==> src/rtl/nonrestoring_divider.sv <==
// Sequential signed divider using the non-restoring algorithm: one quotient
// bit per cycle, then a single correction/sign-fix cycle before results load.
module nonrestoring_divider #(
  parameter int N = 8
) (
  input  logic         clk,
  input  logic         reset,
  input  logic         start,
  input  logic [N-1:0] dividend,
  input  logic [N-1:0] divisor,
  output logic         busy,
  output logic         done,
  output logic [N-1:0] quotient,
  output logic [N-1:0] remainder,
  output logic         dbz,
  output logic         ovf
);

  localparam int CW = (N > 1) ? $clog2(N) : 1;
  localparam logic [CW-1:0] CNT_INIT = CW'(N - 1);
  localparam logic [CW-1:0] CNT_ONE  = CW'(1);
  localparam logic [N-1:0]  MOST_NEG = {1'b1, {(N-1){1'b0}}};
  localparam logic [N-1:0]  ALL_ONES = {N{1'b1}};

  typedef enum logic [1:0] {IDLE, ITER, FIX, DONE} state_t;

  state_t        state_q, state_d;
  logic [N:0]    a_q, a_d;
  logic [N-1:0]  q_q, q_d;
  logic [N-1:0]  m_q, m_d;
  logic [CW-1:0] cnt_q, cnt_d;
  logic          sign_q_q, sign_q_d;
  logic          sign_r_q, sign_r_d;
  logic          ovf_pend_q, ovf_pend_d;
  logic          busy_q, busy_d;
  logic          done_q, done_d;
  logic          dbz_q, dbz_d;
  logic          ovf_q, ovf_d;
  logic [N-1:0]  quotient_q, quotient_d;
  logic [N-1:0]  remainder_q, remainder_d;

  logic [N-1:0]  dividend_mag, divisor_mag;
  logic [N:0]    m_ext, a_shift, a_step, a_fix;

  // Magnitudes stay N-bit unsigned so the most-negative value maps to 2^(N-1).
  assign dividend_mag = dividend[N-1] ? -dividend : dividend;
  assign divisor_mag  = divisor[N-1]  ? -divisor  : divisor;

  assign m_ext   = {1'b0, m_q};
  assign a_shift = {a_q[N-1:0], q_q[N-1]};
  assign a_step  = a_q[N] ? (a_shift + m_ext) : (a_shift - m_ext);
  assign a_fix   = a_q[N] ? (a_q + m_ext) : a_q;

  always_comb begin
    state_d     = state_q;
    a_d         = a_q;
    q_d         = q_q;
    m_d         = m_q;
    cnt_d       = cnt_q;
    sign_q_d    = sign_q_q;
    sign_r_d    = sign_r_q;
    ovf_pend_d  = ovf_pend_q;
    dbz_d       = dbz_q;
    ovf_d       = ovf_q;
    quotient_d  = quotient_q;
    remainder_d = remainder_q;

    case (state_q)
      IDLE: begin
        if (start) begin
          dbz_d = 1'b0;
          ovf_d = 1'b0;
          if (divisor == '0) begin
            quotient_d  = ALL_ONES;
            remainder_d = dividend;
            dbz_d       = 1'b1;
            state_d     = DONE;
          end else begin
            q_d        = dividend_mag;
            m_d        = divisor_mag;
            a_d        = '0;
            sign_q_d   = dividend[N-1] ^ divisor[N-1];
            sign_r_d   = dividend[N-1];
            ovf_pend_d = (dividend == MOST_NEG) && (divisor == ALL_ONES);
            cnt_d      = CNT_INIT;
            state_d    = ITER;
          end
        end
      end
      ITER: begin
        a_d = a_step;
        q_d = {q_q[N-2:0], ~a_step[N]};
        if (cnt_q == '0) begin
          state_d = FIX;
        end else begin
          cnt_d = cnt_q - CNT_ONE;
        end
      end
      FIX: begin
        a_d         = a_fix;
        quotient_d  = sign_q_q ? -q_q : q_q;
        remainder_d = sign_r_q ? -a_fix[N-1:0] : a_fix[N-1:0];
        ovf_d       = ovf_pend_q;
        state_d     = DONE;
      end
      DONE: begin
        state_d = IDLE;
      end
      default: begin
        state_d = IDLE;
      end
    endcase

    // Status flags follow the state being entered so they are registered outputs.
    busy_d = (state_d != IDLE);
    done_d = (state_d == DONE);
  end

  always_ff @(posedge clk) begin
    if (reset) begin
      state_q     <= IDLE;
      a_q         <= '0;
      q_q         <= '0;
      m_q         <= '0;
      cnt_q       <= '0;
      sign_q_q    <= 1'b0;
      sign_r_q    <= 1'b0;
      ovf_pend_q  <= 1'b0;
      busy_q      <= 1'b0;
      done_q      <= 1'b0;
      dbz_q       <= 1'b0;
      ovf_q       <= 1'b0;
      quotient_q  <= '0;
      remainder_q <= '0;
    end else begin
      state_q     <= state_d;
      a_q         <= a_d;
      q_q         <= q_d;
      m_q         <= m_d;
      cnt_q       <= cnt_d;
      sign_q_q    <= sign_q_d;
      sign_r_q    <= sign_r_d;
      ovf_pend_q  <= ovf_pend_d;
      busy_q      <= busy_d;
      done_q      <= done_d;
      dbz_q       <= dbz_d;
      ovf_q       <= ovf_d;
      quotient_q  <= quotient_d;
      remainder_q <= remainder_d;
    end
  end

  assign busy      = busy_q;
  assign done      = done_q;
  assign quotient  = quotient_q;
  assign remainder = remainder_q;
  assign dbz       = dbz_q;
  assign ovf       = ovf_q;

endmodule

==> config.mk <==
export PLATFORM = ihp-sg13g2
export DESIGN_NAME = nonrestoring_divider
export DESIGN_NICKNAME = d
export VERILOG_FILES = /design/src/rtl/nonrestoring_divider.sv
export SDC_FILE = /design/constraint.sdc
export NUM_CORES = 1
export LEC_CHECK = 0
export BUFFER_PORTS_ARGS = -buffer_cell sg13g2_buf_4
export CAP_MARGIN = 20
export CORE_MARGIN = 30
export CORE_UTILIZATION = 41
export DETAILED_ROUTE_END_ITERATION = 10
export PLACE_DENSITY = 0.62
export SYNTH_ARGS = -nofsm -noshare
export SYNTH_HDL_FRONTEND = slang
export SYNTH_SLANG_ARGS = --single-unit
export TNS_END_PERCENT = 5
==> constraint.sdc <==
create_clock -name clk -period 2.3 [get_ports clk]
set_clock_uncertainty 0.2 [all_clocks]
set_input_delay 0 -clock clk [delete_from_list [all_inputs] [get_ports clk]]
set_output_delay 0 -clock clk [all_outputs]
set_load 0.01 [all_outputs]
Yosys cells after proc, flatten, opt, wreduce, memory -nomap -nowiden

Cells that the tools add are included.

Add/sub/neg operators: 8
Equal/unequal tests: 10
Muxes and demuxes: 29
Bitwise logic cells: 3
Reduce and logical (&&, ||, !) cells: 15

Operators with widths:

| kind                                                                  | count |
|---|---|
| 8-bit 2-to-1 mux                                                      | 10 |
| 8-bit one-hot mux with 2 select lines                                 | 3 |
| 9-bit 2-to-1 mux                                                      | 4 |
| 8-bit negation                                                        | 4 |
| 9-bit one-hot mux with 3 select lines                                 | 1 |
| 9-bit by 8-bit adder with 9-bit output                                | 2 |
| 8-bit equality test, second input constant                            | 2 |
| 3-bit AND reduction                                                   | 4 |
| 3-bit 2-to-1 mux                                                      | 3 |
| 9-bit by 8-bit subtractor with 9-bit output                           | 1 |
| 8-bit zero test                                                       | 1 |
| 2-bit != test, second input constant                                  | 4 |
| 2-bit one-hot mux with 4 select lines                                 | 1 |
| 2-bit equality test, second input constant                            | 3 |
| 2-bit 2-to-1 mux                                                      | 3 |
| 3-bit one-hot mux with 2 select lines                                 | 1 |
| 2-bit nonzero test                                                    | 3 |
| 2-bit AND reduction                                                   | 2 |
| 4-bit AND reduction                                                   | 1 |
| 3-bit zero test                                                       | 1 |
| 3-bit nonzero test                                                    | 1 |
| 3-bit by 1-bit subtractor with 3-bit output, second input constant    | 1 |
| 2-bit by 1-bit equality test with 1-bit output, second input constant | 1 |
| 2-bit zero test                                                       | 1 |
| other kinds (5)                                                       | 7 |

Register bits: 53
Input port bits: 19
Output and inout port bits: 20
Word-level logic and storage cells: 79

Depth between registers and ports, before layout

Gate-level depths: netlist of the first run.

Depth in word-level cells: 5
Gate-level depth with buffers: 12
Gate-level depth less buffers: 9

Least setup slack after synthesis of the first run

No wires, ideal clock.

Path kind: register to register
Start point: register m_q[0]
End point: register remainder_q[6] (netlist: remainder[6])
Library setup time: 124 ps
Arrival: 1501 ps
Required time: 1976 ps
Slack: 475 ps
Stages on the path, launching flop included: 11
Path buffers: 1
Period minus slack after synthesis: 1825 ps
Path through: dfrbpq_1 buf_16 nand2_2 o21ai_1 mux2_1 xnor2_1 nand4_1 nor4_2 or3_1 nand3_1 a21oi_2

Cells in the longest elaborated chain, start to end: 5

RTL lines:

| what                                     | line | text |
|---|---|---|
| from (decl)                              | 30   | `logic [N-1:0] m_q, m_d;` |
| from (signal assigned)                   | 139  | `m_q <= m_d;` |
| 9-bit by 8-bit adder with 9-bit output * | 52   | `assign a_fix = a_q[N] ? (a_q + m_ext) : a_q;` |
| 9-bit 2-to-1 mux *                       | 52   |  |
| 8-bit negation                           | 102  | `remainder_d = sign_r_q ? -a_fix[N-1:0] : a_fix[N-1:0];` |
| 8-bit 2-to-1 mux *                       | 102  |  |
| 8-bit one-hot mux with 2 select lines *  | 68   | `case (state_q)` |
| to (signal assigned)                     | 149  | `remainder_q <= remainder_d;` |
| to (decl)                                | 40   | `logic [N-1:0] remainder_q, remainder_d;` |

Every way passes the cells marked *; elsewhere a longest branch is shown, timed or not.
A chain may end at the register's enable or synchronous reset.

Worst setup path in the final report of the first run

Start point: register m_q[1]
End point: register remainder_q[6] (netlist: remainder[6])

The elaborated chain is that of the path after synthesis.

==> metrics.txt, run 1 <==
die area=0.0392 mm2; drc violations=0; Die Y=around 200 um; clock transition at the registers of the reported paths=0.06 ns; Yosys reg bits=53; GPL Wtd Cong=0.496; aggregate global-route resource usage=5.94%; Tap Cells=0; Flop pwr share=approximately 55%; proportion of layout cells with a drive suffix above 1=8.66%; placed inst area=0.00856 mm2; most frequent cells in the layout=nor2_1, nand2_1, dfrbpq_1, tiehi, buf_1; hold path depth=3; CTS Buffer Depth=2; gr ovfl total=0; Die W=between 150 and 200 um; final wirelength=17400 um; Critical Path AT=2.12 ns; Starting DRT DRC Count=225; Final WS setup=just under 0.09 ns; P_sw=0.000714 W; Post-Synthesis Cells=between 500 and 600; Core Rows=36; Port Buffer Count=38; Util after Layout=49.2%; initial antenna violation count=0; MaxCap Viol Count=0; r2r worst-path depth=10; first-pass GRT wire length=26900 um; CTS Root Cell=buf_4; H-Tree Level Count=3; maximum clock frequency=452 MHz; CTS tree=done; worst path required time=~2.2 ns; status=finished, final reports clean; synth unique cells=36; Comb power frac=30.7%; Worst R2R Start=m_q[1]$_SDFFE_PP0P_; mean post-synth cell area=13.8 um2; Clk network pwr share=13.9%; slew margin rel.=87.3%; pwr dens=279 mW/mm2; Antenna Cells=0; end of the worst register-to-register path=remainder[6]$_SDFFE_PP0P_; Hold Startpoint=reset; final net count=722; worst hold path type=input pin to flop; pin count of the biggest net entering global routing=9; Post-Place Setup Slack=about 0.14 ns; fin area=~0.0092 mm2; leakage power=633 nW; period utilisation layout=between 90% and 100%; wire length per cell=24.7 um; pins over their fanout limit=0; Startpoint Class=flop; RSZ-0062 raised after global routing=yes; WS Path Type=flop to flop; commonest non-fill, non-tap cell in the layout=nor2_1; Crit Path Max Fanout=6; fin. max-slew vios=0; WHS Endpoint=ovf_pend_q$_SDFFE_PP0P_; Sw Share=27.8%; Setup crit end kind=flop; Final Critical Period=2.21 ns; clock buffers created by TritonCTS=9; Peak VDD IR=5.95 mV; Setup-failing EPs final=0; post-synthesis sequential area ratio=roughly 33%; Final Hold Viols=0; starting density of the core=41.7%; CTS Sinks=53; internal power=around 0.0019 W; via/cell ratio=6.02; Mapped Area=0.00780 mm2; vias in the first global route=4160; hpwl dp=14000 um; Pre-Repair DR Iteration Count=5; Clock Latency Late Sink=0.24 ns; synth-to-layout area growth=17.9%; Vias=4241; Final ANT Viol Nets=0; Syn. warnings=1; reg2reg setup slack=0.09 ns; Worst-Margin Slew=0.319 ns; I/O Pins=39; Core ar.=0.0187 mm2
==> through the flow <==
step	total power (W)	hold WS, ns	setup TNS, ns	cells
after detailed placement	0.00218	-0.0438	0	661
after floorplan	0.00201	-0.0831	0	616
after global placement	0.00217	-0.0511	0	661
after global routing	0.00270	0.0664	-0.0195	704
final	0.00257	0.0883	0	704
after CTS	0.00258	0.0605	0	701
==> per-layer routing <==
metal   GRT usage (%)  routed length [um]  vias to the layer above
Metal2           14.9                9200                     1896
Metal5              0                  36                        -
Metal3           9.38                7450                      131
Metal1              -                   -                     2210
Metal4         0.0565                 732                        4
==> layout make-up <==
| class | instances | area [um2] |
|---|---|---|
| Clock buffer | 9 | 131 |
| Clock inverter | 3 | 16.3 |
| Fill cell | 1129 | 9490 |
| Inverter | 17 | 94.3 |
| Multi-Input combinational cell | 446 | 4540 |
| Sequential cell | 53 | 2600 |
| Tie cell | 53 | 385 |
| Timing Repair Buffer | 123 | 1430 |
==> cell usage after synthesis <==
library cell	count	area (um2)
nand2_2	1	10.9
a21o_1	8	102
buf_4	4	58.1
and2_1	20	181
xnor2_1	35	508
nor2b_1	12	109
a221oi_1	24	348
o21ai_1	38	345
nand2_1	60	435
mux2_1	16	290
nor2_1	68	494
inv_1	16	87.1
buf_2	6	54.4
a21oi_2	3	43.5
nand3b_1	4	50.8
inv_2	1	7.26
nor3_1	18	163
or3_1	3	38.1
nor2_2	3	32.7
and3_1	3	38.1
or4_1	2	29.0
tiehi	1	7.26
xor2_1	15	218
buf_1	30	218
buf_16	3	136
a21oi_1	46	417
a22oi_1	17	184
buf_8	4	94.3
nor4_1	9	98.0
nor3_2	1	16.3
nand3_1	4	36.3
nor4_2	1	21.8
dfrbpq_1	53	2600
or2_1	13	118
nand2b_1	16	145
nand4_1	6	65.3
==> power by group through the flow <==
stage	logic, W	clock network (W)	registers, W
2_1_floorplan	0.000604	0	0.00140
6_report	0.000787	0.000358	0.00142
3_5_place_dp	0.000741	0	0.00144
3_3_place_gp	0.000728	0	0.00144
5_1_grt	0.000861	0.000405	0.00143
4_1_cts	0.000778	0.000377	0.00142
==> kinds of logic (layout without fill, tap and decap cells) <==
logic type | after synthesis | in the layout | share of synthesized area [%]
AND/OR/NAND/NOR | 244 | 244 | 26.7
AO/OA/AOI/OAI | 136 | 136 | 18.5
buffers and inverters | 64 | 152 | 8.40
flip-flops | 53 | 53 | 33.3
XOR/XNOR | 50 | 50 | 9.31
multiplexers | 16 | 16 | 3.72
other | 1 | 53 | 0.0931
==> how the worst max path moves through the flow <==
| stage | startpoint | cells after the start | slack [ns] | to |
|---|---|---|---|---|
| final | m_q[1]$_SDFFE_PP0P_ | 10 | 0.09 | remainder[6]$_SDFFE_PP0P_ |
| after global routing | m_q[1]$_SDFFE_PP0P_ | 10 | -0.02 | remainder[6]$_SDFFE_PP0P_ |
| after CTS | m_q[1]$_SDFFE_PP0P_ | 9 | 0.09 | q_q[0]$_SDFFE_PP0P_ |
| after detailed placement | m_q[1]$_SDFFE_PP0P_ | 10 | 0.14 | a_q[7]$_SDFFE_PP0P_ |
| after global placement | m_q[0]$_SDFFE_PP0P_ | 10 | 0.21 | remainder[6]$_SDFFE_PP0P_ |
| after floorplan | m_q[0]$_SDFFE_PP0P_ | 10 | 0.47 | remainder[6]$_SDFFE_PP0P_ |
==> worst max-delay path, cell delays in order (launching register included) <==
cell	delay [ns]
dfrbpq_1	0.24
buf_1	0.18
nor2_2	0.07
o21ai_1	0.20
mux2_1	0.22
xnor2_1	0.15
nand4_1	0.30
nor4_2	0.22
or3_1	0.13
nand3_1	0.10
a21oi_2	0.07
==> registers in the layout, summed over array words and instances, names as in the netlist, 2 cells and up <==
signal / cells
a_q: 9
m_q: 8
q_q: 8
quotient: 8
remainder: 8
cnt_q: 3
state_q: 2
==> timing repair <==
item,CTS,global route
hold buffers,28,0
hold endpoints to repair,38,0
setup buffers,0,3
setup endpoints to repair,0,5
resized for setup,0,0
No activity file was read; power rests on OpenSTA's default activity.
==> run 2, diff against run 1 <==
REMOVE_ABC_BUFFERS = 1   (was not set)
==> run 2 against run 1 <==
Against the previous run: design area barely moved; sequential power about the same; combinational power down 1%; first-iteration DRC count rose by 26%; count of clock-buffer cells in the layout is the same; critical path type is now input pin to flop; critical endpoint is now ovf_pend_q$_SDFFE_PP0P_; largest power group unchanged.
==> metrics.txt, run 2 (synthesized netlist as in run 1, its figures left out) <==
I/O Pins=39 (unchanged); Die Y=198 um (unchanged); RSZ-0062 raised after global routing=yes; period utilisation layout=95.4% (-0.78 points); CTS Root Cell=buf_4; GRT Metal3 Usage=9.55% (+0.17 points); first-pass GRT wire length=27600 um (+2.6%); fin area=0.00918 mm2 (about the same); proportion of layout cells with a drive suffix above 1=8.43% (-0.24 points); Clock Latency Late Sink=0.24 ns (about the same); Critical Path AT=2.11 ns (about the same); worst path required time=2.22 ns (about the same); die area=0.0392 mm2 (unchanged); busiest metal layer after global routing=Metal2; Metal4 routed WL=965 um (+32%); status=finished, final reports clean; Peak VDD IR=8.44 mV (+42%); Metal2 Use GR=15.1% (+0.20 points); Metal4 Track Usage GR=0% (-0.056 points); Crit Path Max Fanout=5 (-1); Flop pwr share=55.5% (about the same); Setup crit end kind=flop; MaxCap Viol Count=0 (unchanged); Die W=198 um (unchanged); Comb power frac=30.3% (-0.4 points); Final ANT Viol Nets=0 (unchanged); fin. max-slew vios=0 (unchanged); Metal3 WL=7550 um (+1.2%); commonest non-fill, non-tap cell in the layout=nor2_1; gr ovfl total=0 (unchanged); Metal2 Routed Length=8860 um (-3.8%); CTS tree=done; GPL Wtd Cong=0.505 (+1.8%); Final Critical Period=2.19 ns (-0.0178 ns); Core Rows=36 (unchanged); Core ar.=0.0187 mm2 (unchanged); synth-to-layout area growth=17.8% (about the same); max FFs per register=9 (unchanged); WHS=0.0372 ns (-0.0511 ns); final net count=718 (-0.55%); internal power=0.00185 W (about the same); Final WS setup=0.107 ns (+0.0178 ns); Clk network pwr share=14.2% (+0.3 points); Worst-Margin Slew=0.485 ns (+0.166 ns); CTS Sinks=53 (unchanged); pin count of the biggest net entering global routing=9 (unchanged); Setup-failing EPs final=0 (unchanged); total negative slack=0 ns (unchanged); maximum clock frequency=456 MHz (+0.81%); slew margin rel.=80.7% (-6.6 points); drc violations=0 (unchanged); Startpoint Class=input pin; wire length per cell=24.9 um (+0.43%); hpwl dp=13600 um (-3.0%); CTS Buffer Depth=2 (unchanged); via/cell ratio=6.06 (+0.57%); aggregate global-route resource usage=6.02% (+0.080 points); clock transition at the registers of the reported paths=0.05 ns (about the same); Port Buffer Count=38 (unchanged); Final Hold Viols=0 (unchanged); final wirelength=17400 um (-0.14%); Power Total=0.00257 W (+0.21%); Vias=4241 (unchanged); Starting DRT DRC Count=284 (+26%); Pre-Repair DR Iteration Count=5 (unchanged); pwr dens=280 mW/mm2 (+0.31%); H-Tree Level Count=3 (unchanged); r2r worst-path depth=11 (+1); pins over their fanout limit=0 (unchanged); hold path depth=7 (+4); most frequent cells in the layout=nor2_1, nand2_1, dfrbpq_1, tiehi, buf_1; Antenna Cells=0 (unchanged); clock buffers created by TritonCTS=9 (unchanged); vias in the first global route=4282 (+2.9%); worst hold path type=input pin to flop; leakage power=638 nW (+0.74%); Post-Place Setup Slack=0.211 ns (+0.0750 ns); Biggest register=a_q; Tap Cells=0 (unchanged); placed inst area=0.00854 mm2 (-0.23%); initial antenna violation count=0 (unchanged); Sw Share=28.0% (+0.21 points); P_sw=0.000721 W (+0.97%); WS Path Type=input pin to flop; starting density of the core=41.7% (unchanged)
## run 2: changes by cell type in the layout (fill, tap and decap cells not counted)
| cell | delta |
|---|---|
| buf_2 | -4 |
| buf_4 | +1 |
| buf_1 | -2 |
| nor4_2 | +1 |
| dlygate4sd3_1 | +1 |
| nor4_1 | -1 |
## run 2: layer usage
layer | part of all wire (%) | up-vias
Metal1 | - | 2197
Metal2 | 51 | 1925
Metal3 | 43 | 117
Metal4 | 5.5 | 2
Metal5 | 0.18 | -
## run 2: repair_timing
| action | 4_1_cts | 5_1_grt |
|---|---|---|
| endpoints found under the setup margin | 0 | 4 |
| hold endpoints to repair | 44 | 0 |
| gates resized for setup | 0 | 1 |
| setup buffers | 0 | 1 |
| hold buffers | 29 | 0 |
## run 2: layout make-up
cell class / instances / area (um2)
inverters: 17 / 94.3
tie cells: 53 / 385
repair buffers: 119 / 1410
fillers: 1114 / 9500
multi-input cells: 446 / 4550
clock inverters: 3 / 16.3
flip-flops and latches: 53 / 2600
clock buffers: 9 / 131
## run 2: final timing paths
check / slack (ns) / startpoint / endpoint
worst max-delay path: 0.11 / divisor[1] / ovf_pend_q$_SDFFE_PP0P_
worst max register to register: 0.16 / m_q[2]$_SDFFE_PP0P_ / a_q[8]$_SDFFE_PP0P_
worst min-delay path: 0.04 / divisor[0] / m_q[4]$_SDFFE_PP0P_
worst min register to register: 0.11 / dbz$_SDFFE_PP0P_ / dbz$_SDFFE_PP0P_
## run 2: worst max-delay path, stage by stage
cell and delay [ns]:
dlygate4sd3_1 0.38, buf_4 0.10, nor4_2 0.19, nand3_1 0.19
nor3_2 0.18, nand2b_1 0.15, nor4_1 0.07, dlygate4sd3_1 0.38
a21oi_1 0.06, dlygate4sd3_1 0.37, nor2_1 0.03
## run 2: through the flow
step / cells / utilization, %
2_1_floorplan: 569 / -
3_3_place_gp: 658 / 45.7
3_5_place_dp: 658 / 45.7
4_1_cts: 699 / 49.1
5_1_grt: 700 / 49.2
6_report: 700 / 49.2
## run 2: power groups by stage
stage                     combinational [W]  sequential [W]  clock (W)
final                              0.000779         0.00143   0.000365
after global routing               0.000867         0.00144   0.000409
after floorplan                    0.000483         0.00145          0
after detailed placement           0.000732         0.00145          0
after global placement             0.000716         0.00144          0
after CTS                          0.000770         0.00143   0.000380
==> run 3, diff against run 2 <==
CORE_UTILIZATION = 50   (was 41)
PLACE_DENSITY = 0.73   (was 0.62)
==> run 3 against run 2 <==
Against the previous run: wire length shrank 5.0%; clock power fell by 2%; die area fell by 13%.
==> metrics.txt, run 3 (synthesized netlist as in run 1, its figures left out) <==
Largest delay share family, worst path=compound AO/OA/AOI/OAI gates; die area=0.0342 mm2 (-13%); most common cell type on the critical path=o21ai_1; first-pass GRT wire length=25900 um (-5.9%); Core Rows=32 (-11%); I/O Pins=39 (unchanged); Util after Layout=60.6% (+11 points); final wirelength=16500 um (-5.0%); Pre-Repair DR Iteration Count=5 (unchanged); via/cell ratio=6.04 (-0.32%); aggregate global-route resource usage=6.47% (+0.44 points); final net count=710 (-1.1%); Vias=4179 (-1.5%); hpwl dp=13100 um (-3.6%); most frequent cells in the layout=nor2_1, nand2_1, dfrbpq_1, tiehi, buf_4; clock transition at the registers of the reported paths=0.05 ns (about the same); fin. max-slew vios=0 (unchanged); Clock Latency Late Sink=0.24 ns (about the same); period utilisation layout=93.4% (-2.0 points); worst hold path type=input pin to flop; wire length per cell=23.9 um (-3.9%); crit path buf inv count=1 (-3); Antenna Cells=0 (unchanged); Crit Path Max Fanout=7 (+2); H-Tree Level Count=3 (unchanged); Core ar.=0.0150 mm2 (-20%); CTS Root Cell=buf_4; CTS Sinks=53 (unchanged); slew margin rel.=81.9% (+1.3 points); worst path required time=2.21 ns (about the same); CTS Buffer Depth=2 (unchanged); MaxCap Viol Count=0 (unchanged); Power Total=0.00255 W (-0.75%); internal power=0.00185 W (-0.22%); starting density of the core=51.9% (+10 points); Inst Count DP=653 (-0.76%); pwr dens=280 mW/mm2 (about the same); pin count of the biggest net entering global routing=9 (unchanged); slowest cell delay on critical path=0.30 ns (-0.08 ns); Setup crit end kind=flop; clock buffers created by TritonCTS=9 (unchanged); Starting DRT DRC Count=220 (-23%); WS Path Type=flop to flop; GPL Wtd Cong=0.531 (+5.1%); leakage power=418 nW (-35%); Port Buffer Count=38 (unchanged); Final Critical Period=2.15 ns (-0.0450 ns); Setup-failing EPs final=0 (unchanged); CTS tree=done; WHS=0.0735 ns (+0.0363 ns); Final ANT Viol Nets=0 (unchanged); Peak VDD IR=5.89 mV (-30%); crit-path cells=buf_1 > and2_1 > a221oi_1 > o21ai_1 > o21ai_1 > mux2_1 > xor2_1 > or3_1 > nand3_1 > a21oi_2; gr ovfl total=0 (unchanged); drc violations=0 (unchanged); Flop pwr share=55.7% (+0.2 points); Die Y=185 um (-6.6%); max FFs per register=9 (unchanged); status=finished, final reports clean; total negative slack=0 ns (unchanged); vias in the first global route=4067 (-5.0%); Layout Cells excl Fill=692 (-1.1%); Biggest register=a_q; commonest non-fill, non-tap cell in the layout=nor2_1; pins over their fanout limit=0 (unchanged); maximum clock frequency=466 MHz (+2.1%); Clk network pwr share=14.1% (about the same); Critical Path AT=2.06 ns (-0.05 ns); synth-to-layout area growth=16.8%; post_cts resized=0 (unchanged); Comb power frac=30.2% (about the same); Tap Cells=0 (unchanged); Worst path slowest cell=a221oi_1; Worst-Margin Slew=0.453 ns (-0.0322 ns); initial antenna violation count=0 (unchanged); Die W=185 um (-6.6%); Startpoint Class=flop; Final Hold Viols=0 (unchanged); P_sw=0.000706 W (-2.1%); RSZ-0062 raised after global routing=no; proportion of layout cells with a drive suffix above 1=8.67% (+0.24 points); Sw Share=27.7% (-0.38 points)
[run 3: cell count changes in the layout (fill, tap and decap cells not counted), sizes merged]
cell         delta
buf             -6
dlygate4sd3     -2
[run 3: what timing repair did]
item	CTS	global route
hold buffers	27	0
setup buffers	0	0
hold endpoints to repair	43	0
[run 3: worst min-delay path, delay by kind of cell]
family                 cells  cell delay (ns)
buffers and inverters      2             0.45
AO/OA/AOI/OAI              1             0.03
[run 3: power by group through the flow]
| stage | Sequential (W) | Clock, W | Combinational [W] |
|---|---|---|---|
| after floorplan | 0.00145 | 0 | 0.000483 |
| after global placement | 0.00144 | 0 | 0.000711 |
| after detailed placement | 0.00144 | 0 | 0.000730 |
| after CTS | 0.00142 | 0.000367 | 0.000762 |
| after global routing | 0.00143 | 0.000399 | 0.000846 |
| final | 0.00142 | 0.000359 | 0.000771 |
[run 3: layout make-up]
cell class              instances  area, um2
fillers                       825       5930
multi-input cells             446       4540
flip-flops and latches         53       2600
repair buffers                111       1350
tie cells                      53        385
clock buffers                   9        131
inverters                      17       94.3
clock inverters                 3       16.3
[run 3: per-stage QoR]
step	instance area, um2	worst slack (ns)
after CTS	9110	0.168
final	9110	0.152
after detailed placement	8520	0.191
after global placement	8520	0.271
after floorplan	7620	0.349
after global routing	9110	0.0126
[run 3: worst paths after layout]
path	startpoint	end	slack (ns)	cells after the start
max	m_q[1]$_SDFFE_PP0P_	remainder[6]$_SDFFE_PP0P_	0.15	10
min	reset	quotient[4]$_SDFFE_PP0P_	0.07	3
max reg2reg	m_q[1]$_SDFFE_PP0P_	remainder[6]$_SDFFE_PP0P_	0.15	10
min reg2reg	dbz$_SDFFE_PP0P_	dbz$_SDFFE_PP0P_	0.11	2
[run 3: per-layer routing]
layer,track usage (%),routed length (um)
Metal2,16.7,8880
Metal3,9.84,6960
Metal4,0.117,685
Metal5,0,0
